This design was run with a modified .lib file in place of the original IHP SG13G2 PDK's. Gate delays, capacitances and power were changed (see the excerpt below), so these are not the results of the original IHP SG13G2. The PDK's .lef, .gds and wire RC files are unchanged.

`src/rtl/serial_shifter.sv`:
```
// serial_shifter: multi-cycle SLL/SRL/SRA unit on the ALU operand-B path.
// Shifts one bit per clock using a start/busy/done handshake.
//   clk    : rising-edge clock
//   rst_n  : asynchronous active-low reset
//   start  : request, accepted in IDLE or DONE
//   op     : 00=SLL 01=SRL 10=SRA 11=SLL
//   op_a   : value to shift
//   op_b   : shift amount source, only op_b[SHAMT_W-1:0] is used
//   busy   : high while shifting
//   done   : one-cycle result-valid pulse
//   result : shifted value, held until the next completion
module serial_shifter #(
  parameter int unsigned XLEN    = 32,
  parameter int unsigned SHAMT_W = 5
) (
  input  logic            clk,
  input  logic            rst_n,
  input  logic            start,
  input  logic [1:0]      op,
  input  logic [XLEN-1:0] op_a,
  input  logic [XLEN-1:0] op_b,
  output logic            busy,
  output logic            done,
  output logic [XLEN-1:0] result
);

  typedef enum logic [1:0] {
    S_IDLE  = 2'b00,
    S_SHIFT = 2'b01,
    S_DONE  = 2'b10
  } state_e;

  typedef enum logic [1:0] {
    OP_SLL = 2'b00,
    OP_SRL = 2'b01,
    OP_SRA = 2'b10,
    OP_RSV = 2'b11
  } op_e;

  state_e               state_q, state_d;
  op_e                  op_q, op_d;
  logic [XLEN-1:0]      acc_q, acc_d;
  logic [SHAMT_W-1:0]   cnt_q, cnt_d;
  logic [XLEN-1:0]      result_q, result_d;
  logic                 busy_q, done_q;

  always_comb begin
    state_d  = state_q;
    op_d     = op_q;
    acc_d    = acc_q;
    cnt_d    = cnt_q;
    result_d = result_q;
    case (state_q)
      S_IDLE, S_DONE: begin
        if (start) begin
          state_d = S_SHIFT;
          acc_d   = op_a;
          cnt_d   = op_b[SHAMT_W-1:0];
          op_d    = op_e'(op);
        end else begin
          state_d = S_IDLE;
        end
      end
      S_SHIFT: begin
        if (cnt_q == '0) begin
          result_d = acc_q;
          state_d  = S_DONE;
        end else begin
          cnt_d = cnt_q - SHAMT_W'(1);
          case (op_q)
            OP_SRL:  acc_d = {1'b0, acc_q[XLEN-1:1]};
            OP_SRA:  acc_d = {acc_q[XLEN-1], acc_q[XLEN-1:1]};
            default: acc_d = {acc_q[XLEN-2:0], 1'b0};
          endcase
        end
      end
      default: state_d = S_IDLE;
    endcase
  end

  // busy/done are registered from the next state so they track state exactly
  always_ff @(posedge clk or negedge rst_n) begin
    if (!rst_n) begin
      state_q  <= S_IDLE;
      op_q     <= OP_SLL;
      acc_q    <= '0;
      cnt_q    <= '0;
      result_q <= '0;
      busy_q   <= 1'b0;
      done_q   <= 1'b0;
    end else begin
      state_q  <= state_d;
      op_q     <= op_d;
      acc_q    <= acc_d;
      cnt_q    <= cnt_d;
      result_q <= result_d;
      busy_q   <= (state_d == S_SHIFT);
      done_q   <= (state_d == S_DONE);
    end
  end

  assign busy   = busy_q;
  assign done   = done_q;
  assign result = result_q;

endmodule

```
`config.mk`:
```
export PLATFORM = ihp-sg13g2
export DESIGN_NAME = serial_shifter
export DESIGN_NICKNAME = d
export VERILOG_FILES = /design/src/rtl/serial_shifter.sv
export SDC_FILE = /design/constraint.sdc
export NUM_CORES = 1
export LEC_CHECK = 0
export ABC_AREA = 0
export BUFFER_PORTS_ARGS = -buffer_cell sg13g2_buf_4
export CAP_MARGIN = 20
export CORE_ASPECT_RATIO = 0.6
export CORE_UTILIZATION = 39
export CTS_CLUSTER_SIZE = 4
export DETAILED_ROUTE_END_ITERATION = 10
export GPL_ROUTABILITY_DRIVEN = 0
export LIB_FILES = /design/modified/sg13g2_stdcell_typ_1p20V_25C.lib
export PLACE_DENSITY = 0.69
export REMOVE_ABC_BUFFERS = 1
export SLEW_MARGIN = 10
export SYNTH_ARGS = -nofsm -noshare
export SYNTH_HDL_FRONTEND = slang
export SYNTH_SLANG_ARGS = --single-unit
```
`constraint.sdc`:
```
create_clock -name clk -period 1.4 [get_ports clk]
set_input_delay 0.07 -clock clk [delete_from_list [all_inputs] [get_ports clk]]
set_output_delay 0.07 -clock clk [all_outputs]
set_load 0.02 [all_outputs]
```
`ihp-sg13g2_excerpts/config.mk`:
```
# From ihp-sg13g2/config.mk (excerpt)
# A value set with ?= is a default, which the design's own settings replace.
export DONT_USE_CELLS += \
sg13g2_lgcp_1 \
sg13g2_sighold \
sg13g2_slgcp_1 \
sg13g2_dfrbp_2
export MIN_ROUTING_LAYER    ?= Metal2
export MAX_ROUTING_LAYER    ?= Metal5
```
`ihp-sg13g2_excerpts/tech.lef`:
```
# From ihp-sg13g2/lef/sg13g2_tech.lef (excerpt)
LAYER Metal2
  TYPE ROUTING ;
  DIRECTION VERTICAL ;
  PITCH 0.48 ;
  WIDTH 0.20 ;
END Metal2
LAYER Metal3
  TYPE ROUTING ;
  DIRECTION HORIZONTAL ;
  PITCH 0.42 ;
  WIDTH 0.20 ;
END Metal3
LAYER Metal4
  TYPE ROUTING ;
  DIRECTION VERTICAL ;
  PITCH 0.48 ;
  WIDTH 0.20 ;
END Metal4
LAYER Metal5
  TYPE ROUTING ;
  DIRECTION HORIZONTAL ;
  PITCH 0.42 ;
  WIDTH 0.20 ;
END Metal5
# From ihp-sg13g2/lef/sg13g2_stdcell.lef (excerpt)
SITE CoreSite
  CLASS CORE ;
  SIZE 0.48 BY 3.78 ;
END CoreSite
```
`ihp-sg13g2_excerpts/setRC.tcl`:
```
# From ihp-sg13g2/setRC.tcl (excerpt)
# kohm/um and pF/um, for estimates until the routed wires are extracted.
set_layer_rc -layer Metal2 -resistance 2.53519E-03 -capacitance 1.69121E-04
set_layer_rc -layer Metal3 -resistance 1.54329E-03 -capacitance 1.82832E-04
set_layer_rc -layer Metal4 -resistance 6.31424E-04 -capacitance 1.66454E-04
set_layer_rc -layer Metal5 -resistance 6.84051E-04 -capacitance 8.57431E-05
set_wire_rc -signal -resistance 2.07259E-03 -capacitance 1.73072E-04
set_wire_rc -clock -resistance 2.48603E-03 -capacitance 1.44812E-04
```
`ihp-sg13g2_excerpts/modified/cells.lib`:
```
/* modified .lib (not the original values) */
/* Excerpt of the modified library that the flow read. Cells: for some kinds of gate, the type with
   the most instances after synthesis. Some cells of the worst setup path after layout are included.
   Delay tables are given for some arcs of that path, cut to the rows and columns near its slews and
   loads. Where several tables fit an arc's edges, the slowest sets its delay; tables that set no
   delay on this path are left out. Further tables are examples, with their first few index points
   only. Everything else is left out. */
/* /design/modified/sg13g2_stdcell_typ_1p20V_25C.lib (modified) */
library (sg13g2_stdcell_typ_1p20V_25C) {
  delay_model : table_lookup;
  capacitive_load_unit (1,pf);
  leakage_power_unit : "1pW";
  time_unit : "1ns";
  voltage_unit : "1V";
  nom_voltage : 1.2;
  power_lut_template (POWER_7x7ds1) {
    variable_1 : input_transition_time;
    variable_2 : total_output_net_capacitance;
  }
  lu_table_template (TIMING_DELAY_7x7ds1) {
    variable_1 : input_net_transition;
    variable_2 : total_output_net_capacitance;
  }
  power_lut_template (passive_POWER_7x1ds1) {
    variable_1 : input_transition_time;
  }
  cell (sg13g2_a21oi_1) {
    area : 9.072;
    cell_leakage_power : 51.5147;
    pin (Y) {
      direction : "output";
      function : "!((A1*A2)+B1)";
    }
    pin (A1) {
      direction : "input";
      capacitance : 0.00334545;
      rise_capacitance : 0.00331437;
      fall_capacitance : 0.00337653;
    }
    pin (A2) {
      direction : "input";
      capacitance : 0.00338493;
      rise_capacitance : 0.00343636;
      fall_capacitance : 0.00333351;
    }
    pin (B1) {
      direction : "input";
      capacitance : 0.0031949;
      rise_capacitance : 0.00327317;
      fall_capacitance : 0.00311665;
    }
  }
  cell (sg13g2_a21oi_2) {
    area : 14.5152;
    pin (Y) {
      direction : "output";
      function : "!((A1*A2)+B1)";
      timing () {
        related_pin : "B1";
        timing_sense : negative_unate;
        timing_type : combinational;
        when : "(A1 * !A2)";
        cell_fall (TIMING_DELAY_7x7ds1) {
          index_1 ("0.174, 0.3294");
          index_2 ("0.001, 0.0468");
          values ( \
            "0.0642341, 0.199153", \
            "0.0803437, 0.265512" \
          );
        }
      }
    }
    pin (A1) {
      direction : "input";
      capacitance : 0.00645247;
      rise_capacitance : 0.0063915;
      fall_capacitance : 0.00651344;
    }
    pin (A2) {
      direction : "input";
      capacitance : 0.00674911;
      rise_capacitance : 0.00685021;
      fall_capacitance : 0.00664801;
    }
    pin (B1) {
      direction : "input";
      capacitance : 0.00626052;
      rise_capacitance : 0.00641763;
      fall_capacitance : 0.0061034;
    }
  }
  cell (sg13g2_and2_1) {
    area : 9.072;
    cell_leakage_power : 63.3006;
    pin (X) {
      direction : "output";
      function : "(A*B)";
      timing () {
        related_pin : "A";
        timing_sense : positive_unate;
        timing_type : combinational;
        cell_rise (TIMING_DELAY_7x7ds1) {
          index_1 ("0.0186, 0.0966");
          index_2 ("0.001, 0.0234, 0.039");
          values ( \
            "0.10475, 0.21343, 0.28248", \
            "0.15561, 0.265827, 0.334758" \
          );
        }
      }
    }
    pin (A) {
      direction : "input";
      capacitance : 0.00246628;
      rise_capacitance : 0.00246804;
      fall_capacitance : 0.00246452;
    }
    pin (B) {
      direction : "input";
      capacitance : 0.00246004;
      rise_capacitance : 0.00251181;
      fall_capacitance : 0.00240826;
    }
  }
  cell (sg13g2_buf_1) {
    area : 7.2576;
    cell_leakage_power : 65.087;
    pin (X) {
      direction : "output";
      function : "A";
    }
    pin (A) {
      direction : "input";
      capacitance : 0.00221812;
      rise_capacitance : 0.00224688;
      fall_capacitance : 0.00218937;
    }
  }
  cell (sg13g2_buf_2) {
    area : 9.072;
    pin (X) {
      direction : "output";
      function : "A";
      timing () {
        related_pin : "A";
        timing_sense : positive_unate;
        timing_type : combinational;
        cell_rise (TIMING_DELAY_7x7ds1) {
          index_1 ("0.0186, 0.0966, 0.174");
          index_2 ("0.001, 0.0468, 0.078");
          values ( \
            "0.0571897, 0.128726, 0.173366", \
            "0.0953786, 0.168017, 0.212609", \
            "0.120088, 0.194238, 0.238897" \
          );
        }
      }
    }
    pin (A) {
      direction : "input";
      capacitance : 0.00256687;
      rise_capacitance : 0.00260974;
      fall_capacitance : 0.00252401;
    }
  }
  cell (sg13g2_dfrbpq_1) {
    area : 48.9888;
    cell_leakage_power : 433.939;
    pin (Q) {
      direction : "output";
      function : "IQ";
    }
    pin (CLK) {
      direction : "input";
      capacitance : 0.00332362;
      rise_capacitance : 0.00356322;
      fall_capacitance : 0.00304408;
      internal_power () {
        rise_power (passive_POWER_7x1ds1) {
          index_1 ("0.0186, 0.0966, 0.174");
          values ( \
            "0.0122619, 0.0118332, 0.0118625" \
          );
        }
      }
    }
    pin (D) {
      direction : "input";
      capacitance : 0.00170354;
      rise_capacitance : 0.00169144;
      fall_capacitance : 0.00171566;
    }
    pin (RESET_B) {
      direction : "input";
      capacitance : 0.00610399;
      rise_capacitance : 0.00611591;
      fall_capacitance : 0.00609406;
    }
    ff (IQ,IQN) {
      clear : "RESET_B'";
      clocked_on : "CLK";
      next_state : "D";
    }
  }
  cell (sg13g2_dfrbpq_2) {
    area : 50.8032;
    pin (Q) {
      direction : "output";
      function : "IQ";
      timing () {
        related_pin : "CLK";
        timing_sense : non_unate;
        timing_type : rising_edge;
        cell_rise (TIMING_DELAY_7x7ds1) {
          index_1 ("0.0186, 0.0966, 0.174");
          index_2 ("0.001, 0.0468, 0.078");
          values ( \
            "0.212698, 0.303841, 0.359161", \
            "0.260386, 0.351517, 0.406795", \
            "0.293008, 0.384119, 0.439345" \
          );
        }
      }
    }
    pin (CLK) {
      direction : "input";
      capacitance : 0.00333487;
      rise_capacitance : 0.00357488;
      fall_capacitance : 0.00305485;
    }
    pin (D) {
      direction : "input";
      capacitance : 0.00170794;
      rise_capacitance : 0.001696;
      fall_capacitance : 0.00171989;
    }
    pin (RESET_B) {
      direction : "input";
      capacitance : 0.00615686;
      rise_capacitance : 0.0061693;
      fall_capacitance : 0.00614651;
    }
    ff (IQ,IQN) {
      clear : "RESET_B'";
      clocked_on : "CLK";
      next_state : "D";
    }
  }
  cell (sg13g2_inv_1) {
    area : 5.4432;
    cell_leakage_power : 42.8422;
    pin (Y) {
      direction : "output";
      function : "!(A)";
      timing () {
        related_pin : "A";
        timing_sense : negative_unate;
        timing_type : combinational;
        cell_rise (TIMING_DELAY_7x7ds1) {
          index_1 ("0.0186, 0.0966, 0.174");
          index_2 ("0.001, 0.0234, 0.039");
          values ( \
            "0.0259115, 0.10697, 0.161453", \
            "0.0501901, 0.160498, 0.217151", \
            "0.0623187, 0.202898, 0.266159" \
          );
        }
      }
    }
    pin (A) {
      direction : "input";
      capacitance : 0.00255203;
      rise_capacitance : 0.00259809;
      fall_capacitance : 0.00250598;
    }
  }
  cell (sg13g2_mux2_1) {
    area : 18.144;
    cell_leakage_power : 197.071;
    pin (X) {
      direction : "output";
      function : "(!S*A0)+(S*A1)";
      timing () {
        related_pin : "S";
        timing_sense : negative_unate;
        timing_type : combinational;
        when : "(A0 * !A1)";
        cell_fall (TIMING_DELAY_7x7ds1) {
          index_1 ("0.0186, 0.0966, 0.174");
          index_2 ("0.001, 0.0234");
          values ( \
            "0.209297, 0.309073", \
            "0.259708, 0.359375", \
            "0.291832, 0.391321" \
          );
        }
      }
      internal_power () {
        related_pin : "S";
        rise_power (POWER_7x7ds1) {
          index_1 ("0.0186, 0.0966");
          index_2 ("0.001, 0.0234, 0.039");
          values ( \
            "0.0103475, 0.0107814, 0.0108128", \
            "0.0102434, 0.0106553, 0.0107218" \
          );
        }
      }
    }
    pin (A0) {
      direction : "input";
      capacitance : 0.00308641;
      rise_capacitance : 0.00313354;
      fall_capacitance : 0.00303927;
    }
    pin (A1) {
      direction : "input";
      capacitance : 0.00320192;
      rise_capacitance : 0.00324886;
      fall_capacitance : 0.00315498;
    }
    pin (S) {
      direction : "input";
      capacitance : 0.00560584;
      rise_capacitance : 0.00565721;
      fall_capacitance : 0.00555447;
    }
  }
  cell (sg13g2_nand2_1) {
    area : 7.2576;
    cell_leakage_power : 72.3086;
    pin (Y) {
      direction : "output";
      function : "!(A*B)";
      timing () {
        related_pin : "A";
        timing_sense : negative_unate;
        timing_type : combinational;
        cell_rise (TIMING_DELAY_7x7ds1) {
          index_1 ("0.0186, 0.0966");
          index_2 ("0.001, 0.0234");
          values ( \
            "0.0236267, 0.0903347", \
            "0.0454538, 0.134694" \
          );
        }
      }
    }
    pin (A) {
      direction : "input";
      capacitance : 0.00349198;
      rise_capacitance : 0.00354244;
      fall_capacitance : 0.00344151;
    }
    pin (B) {
      direction : "input";
      capacitance : 0.00360353;
      rise_capacitance : 0.0037462;
      fall_capacitance : 0.00346084;
    }
  }
  cell (sg13g2_nor2_1) {
    area : 7.2576;
    cell_leakage_power : 64.6803;
    pin (Y) {
      direction : "output";
      function : "!(A+B)";
      timing () {
        related_pin : "A";
        timing_sense : negative_unate;
        timing_type : combinational;
        cell_rise (TIMING_DELAY_7x7ds1) {
          index_1 ("0.0186, 0.0966");
          index_2 ("0.001, 0.0234");
          values ( \
            "0.0583076, 0.240355", \
            "0.0911987, 0.283616" \
          );
        }
      }
    }
    pin (A) {
      direction : "input";
      capacitance : 0.00340556;
      rise_capacitance : 0.00337364;
      fall_capacitance : 0.00343748;
    }
    pin (B) {
      direction : "input";
      capacitance : 0.00326935;
      rise_capacitance : 0.0033519;
      fall_capacitance : 0.00318678;
    }
  }
  cell (sg13g2_o21ai_1) {
    area : 9.072;
    cell_leakage_power : 101.312;
    pin (Y) {
      direction : "output";
      function : "!((A1+A2)*B1)";
      timing () {
        related_pin : "A2";
        timing_sense : negative_unate;
        timing_type : combinational;
        cell_rise (TIMING_DELAY_7x7ds1) {
          index_1 ("0.0186, 0.0966, 0.174");
          index_2 ("0.001, 0.0234");
          values ( \
            "0.0941589, 0.348346", \
            "0.141515, 0.405707", \
            "0.174753, 0.46174" \
          );
        }
      }
      internal_power () {
        related_pin : "B1";
        rise_power (POWER_7x7ds1) {
          index_1 ("0.0186, 0.0966, 0.174");
          index_2 ("0.001, 0.0234");
          values ( \
            "0.00207137, 0.00269951", \
            "0.00188378, 0.00241082", \
            "0.00206514, 0.0022339" \
          );
        }
      }
    }
    pin (A1) {
      direction : "input";
      capacitance : 0.00387728;
      rise_capacitance : 0.00398381;
      fall_capacitance : 0.00377076;
    }
    pin (A2) {
      direction : "input";
      capacitance : 0.00384169;
      rise_capacitance : 0.00405667;
      fall_capacitance : 0.00362671;
    }
    pin (B1) {
      direction : "input";
      capacitance : 0.00369107;
      rise_capacitance : 0.00379456;
      fall_capacitance : 0.00358759;
    }
  }
  cell (sg13g2_or3_2) {
    area : 14.5152;
    cell_leakage_power : 80.0809;
    pin (X) {
      direction : "output";
      function : "(A+B+C)";
      timing () {
        related_pin : "A";
        timing_sense : positive_unate;
        timing_type : combinational;
        cell_rise (TIMING_DELAY_7x7ds1) {
          index_1 ("0.0186, 0.0966, 0.174");
          index_2 ("0.001, 0.0468");
          values ( \
            "0.0893624, 0.177751", \
            "0.141894, 0.231131", \
            "0.179531, 0.271201" \
          );
        }
      }
    }
    pin (A) {
      direction : "input";
      capacitance : 0.00271497;
      rise_capacitance : 0.00272368;
      fall_capacitance : 0.00270626;
    }
    pin (B) {
      direction : "input";
      capacitance : 0.00264762;
      rise_capacitance : 0.00268415;
      fall_capacitance : 0.00261109;
    }
    pin (C) {
      direction : "input";
      capacitance : 0.00251655;
      rise_capacitance : 0.00261975;
      fall_capacitance : 0.00241334;
    }
  }
  cell (sg13g2_xnor2_1) {
    area : 14.5152;
    cell_leakage_power : 97.3835;
    pin (Y) {
      direction : "output";
      function : "!(A^B)";
      timing () {
        related_pin : "A";
        timing_sense : non_unate;
        timing_type : combinational;
        cell_rise (TIMING_DELAY_7x7ds1) {
          index_1 ("0.0186, 0.0966");
          index_2 ("0.001, 0.0234, 0.039");
          values ( \
            "0.084314, 0.288943, 0.428338", \
            "0.127004, 0.338804, 0.478762" \
          );
        }
      }
    }
    pin (A) {
      direction : "input";
      capacitance : 0.00685858;
      rise_capacitance : 0.00689908;
      fall_capacitance : 0.00681809;
    }
    pin (B) {
      direction : "input";
      capacitance : 0.00620774;
      rise_capacitance : 0.00623372;
      fall_capacitance : 0.00618175;
    }
  }
}
```
The following results are with the modified .lib, not the original.
* Word level (Yosys, flattened, before mapping)
Index checks and enable logic that the tools add are counted.
Operators by class: add/subtract/negate cells 1, muxes and demuxes 10, equality and inequality tests 9, reduce and logical (&&, ||, !) cells 8
Operators with widths (number):
- $pmux W32 S2 | 2
- $mux W32 | 2
- $mux W5 | 2
- $pmux W5 S2 | 1
- $eq A2 B1 Y1 const B | 3
- $eq A2 B2 Y1 const B | 3
- $ne A2 B2 Y1 const B | 3
- $logic_not A5 Y1 | 1
- $sub A5 B1 Y5 const B | 1
- $pmux W2 S2 | 1
- $reduce_and A2 Y1 | 2
- $reduce_and A4 Y1 | 1
- $reduce_and A3 Y1 | 1
- $logic_not A2 Y1 | 1
- $mux W2 | 1
- $reduce_bool A2 Y1 | 1
- $reduce_or A2 Y1 | 1
- $mux W1 | 1
Storage, ports and cells: input port bits 69, output and inout port bits 34, register bits after elaboration 75

* Depth between registers and ports, before layout
depth after elaboration 4, depth in mapped cells 7

* Worst setup path before layout
No wires, ideal clock.
kind register to register, start point reg op_q[0], end point reg acc_q[30], buffers on the path 2, cell stages (with the launch flop) 7, clock period less this slack 1480 ps, arrival 1314 ps, slack -80 ps, cells stage by stage dfrbpq_1 -> xnor2_1 -> buf_2 -> buf_1 -> mux2_1 -> o21ai_1 -> a21oi_1
Between the ends: longest elaborated chain between the ends 4, elaborated cells on any way between the ends 5, those cells by class eq/ne (2); mux (3)
Ends and longest elaborated chain:
- start: declaration | RTL line 41 | op_e op_q, op_d;
- start signal: assignment | RTL line 93 | op_q <= op_d;
- $eq A2 B2 Y1 / $eq A2 B1 Y1 (equally long branches) | RTL line 70 | case (op_q)
- $pmux W32 S2 (*) | RTL line 70
- $mux W32 (*) | RTL line 65 | if (cnt_q == '0) begin
- $pmux W32 S2 (*) | RTL line 53 | case (state_q)
- end signal: assignment | RTL line 86 | acc_q <= '0;
- end signal: assignment | RTL line 94 | acc_q <= acc_d;
- end: declaration | RTL line 42 | logic [XLEN-1:0] acc_q, acc_d;
Mark *: on every way between the ends. The rest lies on a longest branch, timed or not. The select of a mux whose other input is x is not followed. A chain may end at the register's enable or synchronous reset.

* Worst setup path in the final report
start point reg op_q[0], end point reg acc_q[23]
Same word-level chain as after synthesis.

* Use of the excerpt's cells after synthesis
Instances and area:
- dfrbpq_1 | number 73, area of all instances 3576.2 µm²
- o21ai_1 | number 65, area of all instances 589.7 µm²
- inv_1 | number 36, area of all instances 196.0 µm²
- nand2_1 | number 35, area of all instances 254.0 µm²
- mux2_1 | number 34, area of all instances 616.9 µm²
- a21oi_1 | number 27, area of all instances 244.9 µm²
- buf_1 | number 15, area of all instances 108.9 µm²
- nor2_1 | number 7, area of all instances 50.8 µm²
- buf_2 | number 4, area of all instances 36.3 µm²
- and2_1 | number 2, area of all instances 18.1 µm²
- a21oi_2 | number 1, area of all instances 14.5 µm²
- or3_2 | number 1, area of all instances 14.5 µm²
- xnor2_1 | number 1, area of all instances 14.5 µm²
- types not in the excerpt (13) | number 54, area of all instances 584.2 µm²
- total | number 355, area of all instances 6319.5 µm²

* Slew, load and delay along the final worst setup path
Extracted parasitics: loads include the wires, and delays are computed at the effective capacitance, not at the whole load.
Start of the path: kind register to register, clock arrival at the launching flip-flop 0.2962 ns
Arc by arc:
- dfrbpq_2 | arc CLK -> Q, edges rise -> rise, wire delay to the input 0.0000 ns, input slew 0.0281 ns, fanout 3, output load 0.0146 pF, arc delay 0.2455 ns
- xnor2_1 | arc A -> Y, edges rise -> rise, wire delay to the input 0.0002 ns, input slew 0.0544 ns, fanout 1, output load 0.0090 pF, arc delay 0.1779 ns
- buf_8 | arc A -> X, edges rise -> rise, wire delay to the input 0.0000 ns, input slew 0.1665 ns, fanout 4, output load 0.0346 pF, arc delay 0.1319 ns
- buf_16 | arc A -> X, edges rise -> rise, wire delay to the input 0.0009 ns, input slew 0.0370 ns, fanout 4, output load 0.0360 pF, arc delay 0.0731 ns
- buf_16 | arc A -> X, edges rise -> rise, wire delay to the input 0.0010 ns, input slew 0.0239 ns, fanout 7, output load 0.0350 pF, arc delay 0.0665 ns
- buf_2 | arc A -> X, edges rise -> rise, wire delay to the input 0.0004 ns, input slew 0.0230 ns, fanout 1, output load 0.0116 pF, arc delay 0.0759 ns
- mux2_1 | arc S -> X, edges rise -> fall, wire delay to the input 0.0002 ns, input slew 0.0352 ns, fanout 1, output load 0.0047 pF, arc delay 0.2366 ns
- o21ai_1 | arc A2 -> Y, edges fall -> rise, wire delay to the input 0.0000 ns, input slew 0.0603 ns, fanout 1, output load 0.0075 pF, arc delay 0.1946 ns
- a21oi_2 | arc B1 -> Y, edges rise -> fall, wire delay to the input 0.0000 ns, input slew 0.1837 ns, fanout 1, output load 0.0039 pF, arc delay 0.0740 ns
End of the path: arrival 1.5750 ns, required time 1.5352 ns, slack -0.0397 ns

The following results are with the modified .lib, not the original.
==> run summary <==
Status - finished with violations
Failing checks - fanout limit, setup timing
Buffers & Inverters on Critical Path - 4
Worst-path maximum fanout - 7
Final Total Pwr - 13.3 mW
Post-Route WL - 13500 um
Crit path DAT - 1570 ps
Vias in the first global route - 3092
Worst path top cell family by delay - buffers and inverters
Area Growth Syn to Fin - 50.6%
N_taps - 0
DRT antenna net count - 0
Ys Warns - 1
Largest net degree at the start of global routing - 17
I/O Pins - 103
Post-DP Area - 7790 um2
Cell Chain, Critical Path - xnor2_1 > buf_8 > buf_16 > buf_16 > buf_2 > mux2_1 > o21ai_1 > a21oi_2
Final hold vios - 0
Final min period - 1440 ps
Worst skew pair latency - 300 ps
Die Y-Extent - 134 um
Crit end category - register
Fin crit share - 1.03
Die Wd - 199 um
Crit-path slowest cell - dfrbpq_2
Post-layout instance area - 9520 um2
Max Fclk - 695 MHz
Core Box Area - 15500 um2
Std-Cell Rows - 25
Die Area - 26600 um2
Remaining DRCs - 0
Worst Setup Path Type - reg2reg
Avg Inst Size Synth - 17.8 um2
Worst-margin pin slew - 277 ps
DR vias - 2904
Cells after Synth - 355
IR Drop Worst-Case VDD - 0.0114 V
Leakage Power - 397 nW
Worst slew margin - 0.889
Commonest non-fill, non-tap cell in the layout - buf_4
Detailed Place HPWL - 9930 um
Mapped Area - 6320 um2
DR pass1 iterations - 4
Sink Count - 73
Worst hold path class - in2reg
Longest Clk Path Bufs - 2
Port-buffer cells - 75
CTS tree - built
Startpoint Class - register
CP most frequent cell - buf_16
Share of cells above drive strength 1 - 0.306
Critical Path RT - 1540 ps
Max-fanout violation count - 1
Distinct cell type count after synthesis - 26
Number of synthesized register bits - 73
Max-cap violations - 0
P per Cell Area - 1400 nW/um2
First-pass GRT wire length - 19500 um
Skew final - 5.51 ps
Routed vias/inst - 5.62
GRT overflow - 0
First DRT Iteration DRCs - 184
Most frequent cells in the layout - 86 x buf_4, 69 x dfrbpq_1, 65 x o21ai_1, 37 x buf_1, 36 x inv_1
Total Nets Final - 581
Setup violations, final - 12
GR Util All Layers - 0.0659
Initial core utilization - 0.409
Max Slew Vio Count - 0
ANT cells - 0
Clk root buf - buf_8
Sequential fraction of the synthesis area - 0.566
RSZ-0062 raised after global routing - yes
WL per Instance - 26.1 um
TritonCTS Buffers - 17
Initial antenna violation count - 0
Worst-path clk slew - 30 ps
Final WS setup - -39.7 ps
H-tree Lvls - 4
Slowest stage delay, CP - 250 ps
Setup TNS Final - -215 ps
[final cells by class]
type                            instances  area (um2)
Fill cell                             736        5950
Sequential cell                        73        3580
Multi-Input combinational cell        224        2370
Clock buffer                           24         851
Inverter                               36         196
Timing Repair Buffer                  160        2520
[cell families after synthesis]
logic type	count (synthesis)	synth area share
flops	73	0.566
compound gates	101	0.152
xor+xnor	1	0.00230
buf+inv	58	0.0652
simple gates	88	0.117
mux	34	0.0976
[report_power, final]
part	internal [mW]	switching [mW]
Sequential	4.75	0.424
Combinational	3.05	2.39
Clock	1.94	0.749
[layer usage]
layer   wire [um]  GRT usage  part of all wire  vias to the layer above
Metal5          0          0                 0                        -
Metal4        217          0             0.016                        0
Metal3       6480      0.122              0.48                       27
Metal2       6780      0.143              0.50                     1295
Metal1          -          -                 -                     1582
[timing repair]
| item | in CTS | in global routing |
|---|---|---|
| hold buffers | 4 | 0 |
| setup buffers | 4 | 19 |
| resized for setup | 6 | 59 |
| endpoints found under the hold margin | 5 | 0 |
| pin swaps | 3 | 18 |
| setup endpoints to repair | 17 | 59 |
[synth_stat cells, drive strengths merged]
cell type / n / area, um2
nor3: 2 / 25.4
a22oi: 1 / 10.8
dfrbpq: 73 / 3580
buf: 22 / 216
or2: 1 / 9.07
a21oi: 28 / 259
nor2: 8 / 61.7
nand2: 35 / 254
mux2: 34 / 617
nand4: 1 / 10.9
a221oi: 6 / 87.1
nand2b: 28 / 254
nor2b: 3 / 27.2
xnor2: 1 / 14.5
o21ai: 65 / 590
inv: 36 / 196
and2: 2 / 18.1
nand3: 6 / 54.4
a21o: 1 / 12.7
nor4: 1 / 10.9
or3: 1 / 14.5
[final timing paths]
check                                       start                     end  slack [ps]  depth (start not counted)
max                           op_q[0]$_DFFE_PN0P_   acc_q[23]$_DFFE_PN0P_         -40                          8
min                                      op_a[27]   acc_q[27]$_DFFE_PN0P_          30                          3
max reg2reg                   op_q[0]$_DFFE_PN0P_   acc_q[23]$_DFFE_PN0P_         -40                          8
min reg2reg                result[22]$_DFFE_PN0P_  result[22]$_DFFE_PN0P_         390                          2
max in group asynchronous                   rst_n          busy$_DFF_PN0_         480                          4
min in group asynchronous                   rst_n  result[10]$_DFFE_PN0P_         370                          2
[worst register-to-register path: stages, from the launching register on]
cell	delay, ps
dfrbpq_2	250
xnor2_1	180
buf_8	130
buf_16	70
buf_16	70
buf_2	80
mux2_1	240
o21ai_1	190
a21oi_2	70
[registers in the layout, summed over array words and instances (netlist names)]
register and count:
op_q 2, busy 1, done 1, cnt_q 5
result 32, acc_q 32
[through the flow]
stage               hold WS (ps)  worst slack [ps]  instances  utilization
global route                34.0              -140        517        0.615
CTS                         11.7              3.44        498        0.568
global placement             290             -3.63        466        0.504
finish                      32.8             -39.7        517        0.615
floorplan                    193             -1800        333            -
detailed placement           276             -66.6        466        0.504
(Power assumes the default switching activity.)
